### config.mk
export PLATFORM = ihp-sg13g2
export DESIGN_NAME = mips_fetch_unit
export DESIGN_NICKNAME = d
export VERILOG_FILES = /design/src/rtl/mips_fetch_unit.sv
export SDC_FILE = /design/constraint.sdc
export NUM_CORES = 1
export LEC_CHECK = 0
export ABC_AREA = 1
export BUFFER_PORTS_ARGS = -buffer_cell sg13g2_buf_4
export CORE_MARGIN = 20
export CORE_UTILIZATION = 52
export DETAILED_ROUTE_END_ITERATION = 12
export GPL_TIMING_DRIVEN = 0
export HOLD_SLACK_MARGIN = 0.15
export PLACE_DENSITY = 0.92
export RECOVER_POWER = 100
export SLEW_MARGIN = 40
export SYNTH_ARGS = -nofsm -noshare
export SYNTH_HDL_FRONTEND = slang
export SYNTH_SLANG_ARGS = --single-unit
### constraint.sdc
create_clock -name clk -period 6.85 [get_ports clk]
set_input_delay 2.055 -clock clk [delete_from_list [all_inputs] [get_ports clk]]
set_output_delay 2.055 -clock clk [all_outputs]
set_load 0.01 [all_outputs]
### src/rtl/mips_fetch_unit.sv
// Instruction fetch stage: holds the PC, issues one outstanding imem request and presents the fetched word to decode.
// Optional FETCH_ALIGN_CHECK_EN: misaligned next_pc raises a sticky fault (code 10) instead of being truncated.
module mips_fetch_unit #(
  parameter logic [31:0] RESET_PC       = 32'h0040_0000,
  parameter int          TIMEOUT_CYCLES = 16
) (
  input  logic        clk,
  input  logic        rst_n,
  output logic        imem_req_valid,
  input  logic        imem_req_ready,
  output logic [31:0] imem_req_addr,
  input  logic        imem_rsp_valid,
  input  logic [31:0] imem_rsp_data,
  output logic [31:0] instrn,
  output logic [5:0]  instrn_opcode,
  output logic [31:0] instrn_pc,
  output logic [31:0] address_plus_4,
  output logic        instrn_valid,
  input  logic        instrn_ready,
  input  logic [31:0] next_pc,
  output logic        fault,
  output logic [1:0]  fault_code
);

  localparam int TW = $clog2(TIMEOUT_CYCLES) + 1;

  typedef enum logic [2:0] {
    S_BOOT,
    S_REQ,
    S_WAIT,
    S_HOLD,
    S_FAULT
  } state_t;

  state_t        state, state_nxt;
  logic [31:0]   pc, pc_nxt, pc_load;
  logic [TW-1:0] timer, timer_nxt;
  logic [1:0]    code_nxt;
  logic          capture;
  logic          misaligned;

`ifdef FETCH_ALIGN_CHECK_EN
  assign misaligned = (next_pc[1:0] != 2'b00);
  assign pc_load    = next_pc;
`else
  assign misaligned = 1'b0;
  assign pc_load    = next_pc & ~32'd3;
`endif

  always_comb begin
    state_nxt = state;
    pc_nxt    = pc;
    timer_nxt = timer;
    code_nxt  = fault_code;
    capture   = 1'b0;
    unique case (state)
      S_BOOT: state_nxt = S_REQ;
      S_REQ: begin
        if (imem_req_ready) begin
          state_nxt = S_WAIT;
          timer_nxt = '0;
        end
      end
      S_WAIT: begin
        timer_nxt = timer + TW'(1);
        // A response in the final timer cycle still beats the timeout.
        if (imem_rsp_valid) begin
          state_nxt = S_HOLD;
          capture   = 1'b1;
        end else if (timer == TW'(TIMEOUT_CYCLES - 1)) begin
          state_nxt = S_FAULT;
          code_nxt  = 2'b01;
        end
      end
      S_HOLD: begin
        if (instrn_ready) begin
          pc_nxt = pc_load;
          if (misaligned) begin
            state_nxt = S_FAULT;
            code_nxt  = 2'b10;
          end else begin
            state_nxt = S_REQ;
          end
        end
      end
      S_FAULT: state_nxt = S_FAULT;
      default: state_nxt = S_BOOT;
    endcase
  end

  always_ff @(posedge clk or negedge rst_n) begin
    if (!rst_n) begin
      state      <= S_BOOT;
      pc         <= RESET_PC;
      timer      <= '0;
      fault_code <= 2'b00;
      instrn     <= '0;
      instrn_pc  <= '0;
    end else begin
      state      <= state_nxt;
      pc         <= pc_nxt;
      timer      <= timer_nxt;
      fault_code <= code_nxt;
      if (capture) begin
        instrn    <= imem_rsp_data;
        instrn_pc <= pc;
      end
    end
  end

  // pc equals instrn_pc throughout HOLD, so pc+4 is the held word's successor
  // while it is valid and RESET_PC+4 straight out of reset.
  assign address_plus_4 = pc + 32'd4;
  assign imem_req_valid = (state == S_REQ);
  assign imem_req_addr  = pc;
  assign instrn_valid   = (state == S_HOLD);
  assign instrn_opcode  = instrn[31:26];
  assign fault          = (state == S_FAULT);

endmodule

==> results of run 1 <==
-- kinds of logic (layout without fill, tap and decap cells) --
group                     after synthesis  in the layout  synth area share (%)
and+or+nand+nor                       124            124                  12.7
DFF                                   101            101                  62.0
AOI/OAI and AO/OA                      80             80                  9.16
buffers and inverters                  74            333                  5.75
muxes                                  32             32                  7.27
xor gates and xnor gates               17             17                  3.09
other                                   1              7                0.0909
-- cell usage after synthesis, drive strengths merged --
| library cell | instances | area share [%] |
|---|---|---|
| dfrbpq | 101 | 62 |
| nor2 | 69 | 6.3 |
| a21oi | 65 | 7.4 |
| inv | 44 | 3.0 |
| mux2 | 32 | 7.3 |
| buf | 30 | 2.7 |
| nand2 | 20 | 1.9 |
| xnor2 | 16 | 2.9 |
| o21ai | 13 | 1.5 |
| nor3 | 12 | 1.8 |
| nor2b | 10 | 1.1 |
| nand4 | 5 | 0.68 |
| nand3 | 4 | 0.45 |
| and2 | 3 | 0.34 |
| a21o | 1 | 0.16 |
| a22oi | 1 | 0.14 |
| nand2b | 1 | 0.11 |
| tielo | 1 | 0.091 |
| xor2 | 1 | 0.18 |
-- final timing paths --
kind / start / cells after the start / slack [ns] / end
setup / recovery: imem_req_addr[3]$_DFFE_PN0P_ / 14 / 1.0 / address_plus_4[31]
setup reg to reg: state[1]$_DFFE_PN0P_ / 11 / 4.96 / instrn_pc[23]$_DFFE_PN0P_
hold / removal: fault_code[0]$_DFFE_PN0P_ / 1 / 0.29 / fault_code[0]$_DFFE_PN0P_
min in group asynchronous: rst_n / 2 / 2.17 / instrn_pc[17]$_DFFE_PN0P_
hold reg to reg: fault_code[0]$_DFFE_PN0P_ / 1 / 0.29 / fault_code[0]$_DFFE_PN0P_
max in group asynchronous: rst_n / 5 / 3.96 / instrn[30]$_DFFE_PN0P_
-- per-stage QoR --
stage          hold slack, ns  utilization (%)
2_1_floorplan           0.268                -
3_3_place_gp            0.279             73.1
3_5_place_dp            0.282             74.7
4_1_cts                 0.296             77.7
5_1_grt                 0.310             74.1
6_report                0.285             74.1
-- metal layers --
layer	up-vias	GRT usage, %
Metal5	-	0
Metal4	0	0.703
Metal3	115	13.6
Metal2	1839	29.6
Metal1	1992	-
-- critical path, cell delays in order (launching register included) --
cell	delay, ns
dfrbpq_1	0.22
nand2_1	0.12
nor3_1	0.29
nand4_1	0.37
nor3_1	0.36
nand4_1	0.33
nor3_1	0.32
nand4_1	0.31
nor3_2	0.20
nand4_1	0.33
nor3_2	0.24
nand3_1	0.16
nand2_1	0.06
nand2_1	0.05
buf_1	0.10
-- state kept, by name, indices dropped and copies added, names as in the netlist --
signal         count
instrn            32
timer              5
fault_code         1
instrn_pc         30
imem_req_addr     30
state              3
-- final cells by class --
class                           instances  area, um2  area share (%)
Clock inverter                         11       59.9           0.541
Timing Repair Buffer                  231       2610            23.6
Multi-Input combinational cell        253       2550            23.0
Tie cell                                7       50.8           0.459
Inverter                               44        241            2.18
Clock buffer                           17        392            3.54
Sequential cell                       101       4950            44.7
Buffer                                 30        218            1.97
-- power groups by stage --
stage	Sequential [uW]	Clock, uW	Combinational (uW)
CTS	1260	333	987
global placement	1250	0	926
finish	1240	328	828
detailed placement	1270	0	980
global route	1260	352	909
floorplan	1290	0	341
==> flow_summary.json, run 1 <==
{
  "setup-tns-final_ns": 0,
  "cts-root-buf": "buf_4",
  "cts_setup_buffers": 0,
  "finalPower_uw": 2400,
  "layout_commonest_cell": "buf_1",
  "routed_wl_mm": 21.1,
  "grt_pass1_wl_mm": 30.8,
  "swShare_pct": 28.4,
  "seq_area_frac_synth_pct": 62.0,
  "syn_to_final_growth_pct": 38.5,
  "clkSinkCount": 101,
  "fin_ws_ns": 0.997,
  "final.setup_skew_ns": 0.00249,
  "insertion_delay_ns": 0.33,
  "portBuffers": 198,
  "viasPerCell": 5.69,
  "maxSlewViolCount": 0,
  "core.rowCount": 32,
  "setup_violations": 0,
  "drtIter0Drc": 282,
  "fin_crit_sh_pct": 85.4,
  "cts_max_path_buffers": 2,
  "drv_fanout": 1,
  "wirelength_metal2_mm": 12.0,
  "yosys_warnings": 1,
  "dp_hpwl_mm": 17.5,
  "seq_power_share_pct": 51.8,
  "hold_path_class": "register to register",
  "wl_metal3_mm": 7.90,
  "synth-seq-cells": 101,
  "worstMarginPinSlew_ns": 0.346,
  "dp.cells": 666,
  "die_h_um": 164,
  "syn_avg_cell_area_um2": 18.6,
  "p_int_uw": 1720,
  "htreeDepth": 4,
  "post_cts_resized": 0,
  "netlist_instances": 429,
  "metal4WireLength_mm": 1.20,
  "routed-via-count": 3946,
  "ys_types": 22,
  "hold_violations": 0,
  "grt_setup_unrepaired": "no",
  "drc": 0,
  "end_kind": "primary output",
  "cp_data_required_time_ns": 4.80,
  "power_density_nw_per_um2": 217,
  "synth_area_um2": 7990,
  "die-width_um": 164,
  "pin_count": 208,
  "core_area_um2": 14900,
  "initial_core_util_pct": 53.5,
  "wl_per_cell_um": 30.4,
  "cts_tree": "done",
  "crit_arrival_ns": 3.80,
  "postRouteAntennaNets": 0,
  "path_max_fanout": 5,
  "die_area_um2": 26900,
  "crit_path_start_kind": "register",
  "relSlewSlack_pct": 86.2,
  "place_ws_ns": 1.87,
  "mostFrequentLayoutCells": "133 x buf_1, 101 x dfrbpq_1, 70 x buf_4",
  "ir_drop_uv": 3240,
  "clockPowerShare_pct": 13.7,
  "diodes": 0,
  "nFillCells": 647,
  "grt_pass1_vias": 4066,
  "timing.final.crit_period_ns": 5.85,
  "leakage_uw": 0.323,
  "path_clk_slew_ns": 0.04,
  "power_frac_comb_pct": 34.5,
  "place_area_um2": 11100,
  "grt_overflow_total": 0,
  "violations": "fanout limit",
  "antenna_found_initial": 0,
  "maxCapViolCount": 0,
  "top_layer": "Metal4",
  "n_tap_cell": 0,
  "final_area_um2": 11100,
  "stdcell_count": 694,
  "drive_above_1_share_pct": 12.8,
  "fin_nets": 754,
  "gp_routability_congestion": 0.565,
  "hold_buffers": 0,
  "cts_made_buffers": 17,
  "firstDrtPassIters": 4,
  "fmax_ghz": 0.171,
  "switchingPower_uw": 681,
  "outcome": "complete, but fails checks",
  "crit_type": "register to primary output",
  "grt_max_degree": 17,
  "grtUsageTotal_pct": 10.5
}
(Power assumes the default switching activity.)
==> inputs of run 2 (changes only) <==
--- a/config.mk
+++ b/config.mk
@@ -5,15 +5,16 @@
 export SDC_FILE = /design/constraint.sdc
 export NUM_CORES = 1
 export LEC_CHECK = 0
-export ABC_AREA = 1
+export ABC_AREA = 0
 export BUFFER_PORTS_ARGS = -buffer_cell sg13g2_buf_4
-export CORE_MARGIN = 20
-export CORE_UTILIZATION = 52
+export CORE_MARGIN = 25
+export CORE_UTILIZATION = 53
 export DETAILED_ROUTE_END_ITERATION = 12
 export GPL_TIMING_DRIVEN = 0
 export HOLD_SLACK_MARGIN = 0.15
-export PLACE_DENSITY = 0.92
+export PLACE_DENSITY = 0.93
 export RECOVER_POWER = 100
+export SKIP_LAST_GASP = 1
 export SLEW_MARGIN = 40
 export SYNTH_ARGS = -nofsm -noshare
 export SYNTH_HDL_FRONTEND = slang
==> run 2 against run 1 <==
The flow still finishes with violations (fanout limit). Hold slack about the same. Worst setup slack improved by 1.6 ns. Sequential power rose by 7%. Clock power about the same. Combinational power shrank 7.9%. Die area is 13% higher. Register-to-register slack improved by 0.13 ns. Via count shrank 6.8%. Total power rose by 1.0%. Global-route usage shrank 0.78 points. Sequential cell count did not move. Critical path type unchanged. Largest cell class unchanged. Largest power group unchanged. Highest routed layer unchanged.
==> flow_summary.json, run 2 <==
{
  "seq_area_frac_synth_pct": 60.7,
  "path_max_fanout": 7,
  "core.rowCount": 32,
  "cp.buffers_inverters": 2,
  "wl_per_cell_um": 36.1,
  "crit_path_start_kind": "register",
  "drv_fanout": 1,
  "yosysTopAreaCell": "dfrbpq_1",
  "place_area_um2": 11300,
  "violations": "fanout limit",
  "layout_commonest_cell": "buf_1",
  "critPathMostFrequentCell": "nand4_1",
  "grt_overflow_total": 0,
  "synth-seq-cells": 101,
  "yosysMostFrequentCell": "dfrbpq_1",
  "grt_setup_unrepaired": "no",
  "synth_area_um2": 8150,
  "setup_violations": 0,
  "gr-max-usage-layer": "Metal2",
  "place_ws_ns": 3.41,
  "end_kind": "primary output",
  "die_h_um": 174,
  "grtUsageTotal_pct": 9.68,
  "maxSlewViolCount": 0,
  "use_metal3_pct": 14.7,
  "core_area_um2": 14900,
  "die_area_um2": 30300,
  "ys_types": 30,
  "syn_avg_cell_area_um2": 23.1,
  "setup-tns-final_ns": 0,
  "cts_tree": "done",
  "crit_type": "register to primary output",
  "hold_buffers": 0,
  "metal2_usage_pct": 25.0,
  "final.setup_skew_ns": 0.00382,
  "hp-start": "instrn_pc[17]$_DFFE_PN0P_",
  "routed_wl_mm": 22.2,
  "gp_routability_congestion": 0.599,
  "timing.final.crit_period_ns": 4.24,
  "die-width_um": 174,
  "final_util_pct": 74.0,
  "r2r-start": "state[1]$_DFFE_PN0P_",
  "cts_made_buffers": 17,
  "grt_pass1_vias": 3838,
  "mostFrequentLayoutCells": "142 x buf_1, 101 x dfrbpq_1, 79 x mux2_1",
  "nFillCells": 636,
  "crit_family": "simple AND/OR/NAND/NOR gates",
  "routed-via-count": 3676,
  "pin_count": 208,
  "post_cts_resized": 0,
  "fin_crit_sh_pct": 61.8,
  "drtIter0Drc": 234,
  "grt_max_degree": 17,
  "firstDrtPassIters": 4,
  "fmax_ghz": 0.236,
  "portBuffers": 198,
  "cts-root-buf": "buf_4",
  "viasPerCell": 5.99,
  "critPathMaxStageDelay_ns": 0.62,
  "dp_hpwl_mm": 18.0,
  "path_cells": "nand4_1, buf_1, nor4_1, nand4_1, xnor2_1, dlygate4sd2_1",
  "worstMarginPinSlew_ns": 0.735,
  "dp.cells": 586,
  "hold_violations": 0,
  "grt_pass1_wl_mm": 32.2,
  "syn_to_final_growth_pct": 35.5,
  "largest_register_ffs": 32,
  "netlist_instances": 353,
  "synthFlopType": "dfrbpq_1",
  "cts_max_path_buffers": 2,
  "yosys_warnings": 1,
  "cts_setup_buffers": 0,
  "htreeDepth": 4,
  "antenna_found_initial": 0,
  "leakage_uw": 0.325,
  "path_clk_slew_ns": 0.04,
  "power_density_nw_per_um2": 219,
  "top_register": "instrn",
  "hold_path_class": "register to register",
  "fin_ws_ns": 2.61,
  "synth_common_cells": "101 x dfrbpq_1, 79 x mux2_1, 25 x xnor2_1",
  "clkSinkCount": 101,
  "outcome": "complete, but fails checks",
  "postRouteAntennaNets": 0,
  "synth_top_area_share_pct": 60.7,
  "crit_arrival_ns": 2.18,
  "drive_above_1_share_pct": 14.0,
  "final_area_um2": 11000,
  "n_tap_cell": 0,
  "relSlewSlack_pct": 70.7,
  "drc": 0,
  "fin_nets": 674,
  "cp_data_required_time_ns": 4.80,
  "cp_slowest_cell": "nor4_1",
  "initial_core_util_pct": 54.6,
  "insertion_delay_ns": 0.34,
  "diodes": 0,
  "synth_area_leaders": "dfrbpq_1 61%, mux2_1 18%, xnor2_1 4.5%",
  "startpoint": "imem_req_addr[3]$_DFFE_PN0P_",
  "maxCapViolCount": 0,
  "use_metal4_pct": 0.275,
  "stdcell_count": 614,
  "ir_drop_uv": 3250
}
-- run 2: final cells by class --
type,instances,area [um2],area share [%]
clock inverters,11,59.9,0.542
plain buffers,26,189,1.71
multi-input cells,217,2900,26.3
repair buffers,227,2450,22.2
tie cells,7,50.8,0.460
clock buffers,17,392,3.55
inverters,8,43.5,0.394
flip-flops and latches,101,4950,44.8
-- run 2: cells by family after synthesis --
family / share of synthesized area, %
other cells: 0.0891
compound gates: 2.94
flops: 60.7
mux: 18.1
xor+xnor: 5.52
buf+inv: 3.27
simple gates: 9.35
-- run 2: routing by layer --
metal | up-vias | routed length, um
Metal5 | - | 0
Metal4 | 0 | 465
Metal3 | 76 | 9520
Metal2 | 1790 | 12200
Metal1 | 1810 | -
-- run 2: path summary, 6_finish.rpt --
check	to	slack, ns	depth (start not counted)
min in group asynchronous	instrn_pc[6]$_DFFE_PN0P_	2.34	3
setup / recovery	address_plus_4[21]	2.61	6
hold reg to reg	instrn_pc[17]$_DFFE_PN0P_	0.29	2
max in group asynchronous	instrn_pc[23]$_DFFE_PN0P_	3.96	5
setup reg to reg	imem_req_addr[12]$_DFFE_PN0P_	5.09	7
hold / removal	instrn_pc[17]$_DFFE_PN0P_	0.29	2
-- run 2: report_power, final --
part,internal [uW],total [uW],switching (uW)
logic,402,763,361
clock network,181,331,149
registers,1170,1330,156
total,1750,2420,667
-- run 2: per-stage QoR --
step,total power (uW),hold WS (ns)
floorplan,1670,0.281
global placement,2250,0.275
detailed placement,2300,0.280
CTS,2630,0.291
global route,2540,0.306
finish,2420,0.285
-- run 2: tightest hold or removal path, cell delays in order, from the launching register on --
cell	delay, ns
dfrbpq_1	0.18
nand2_1	0.03
o21ai_1	0.04
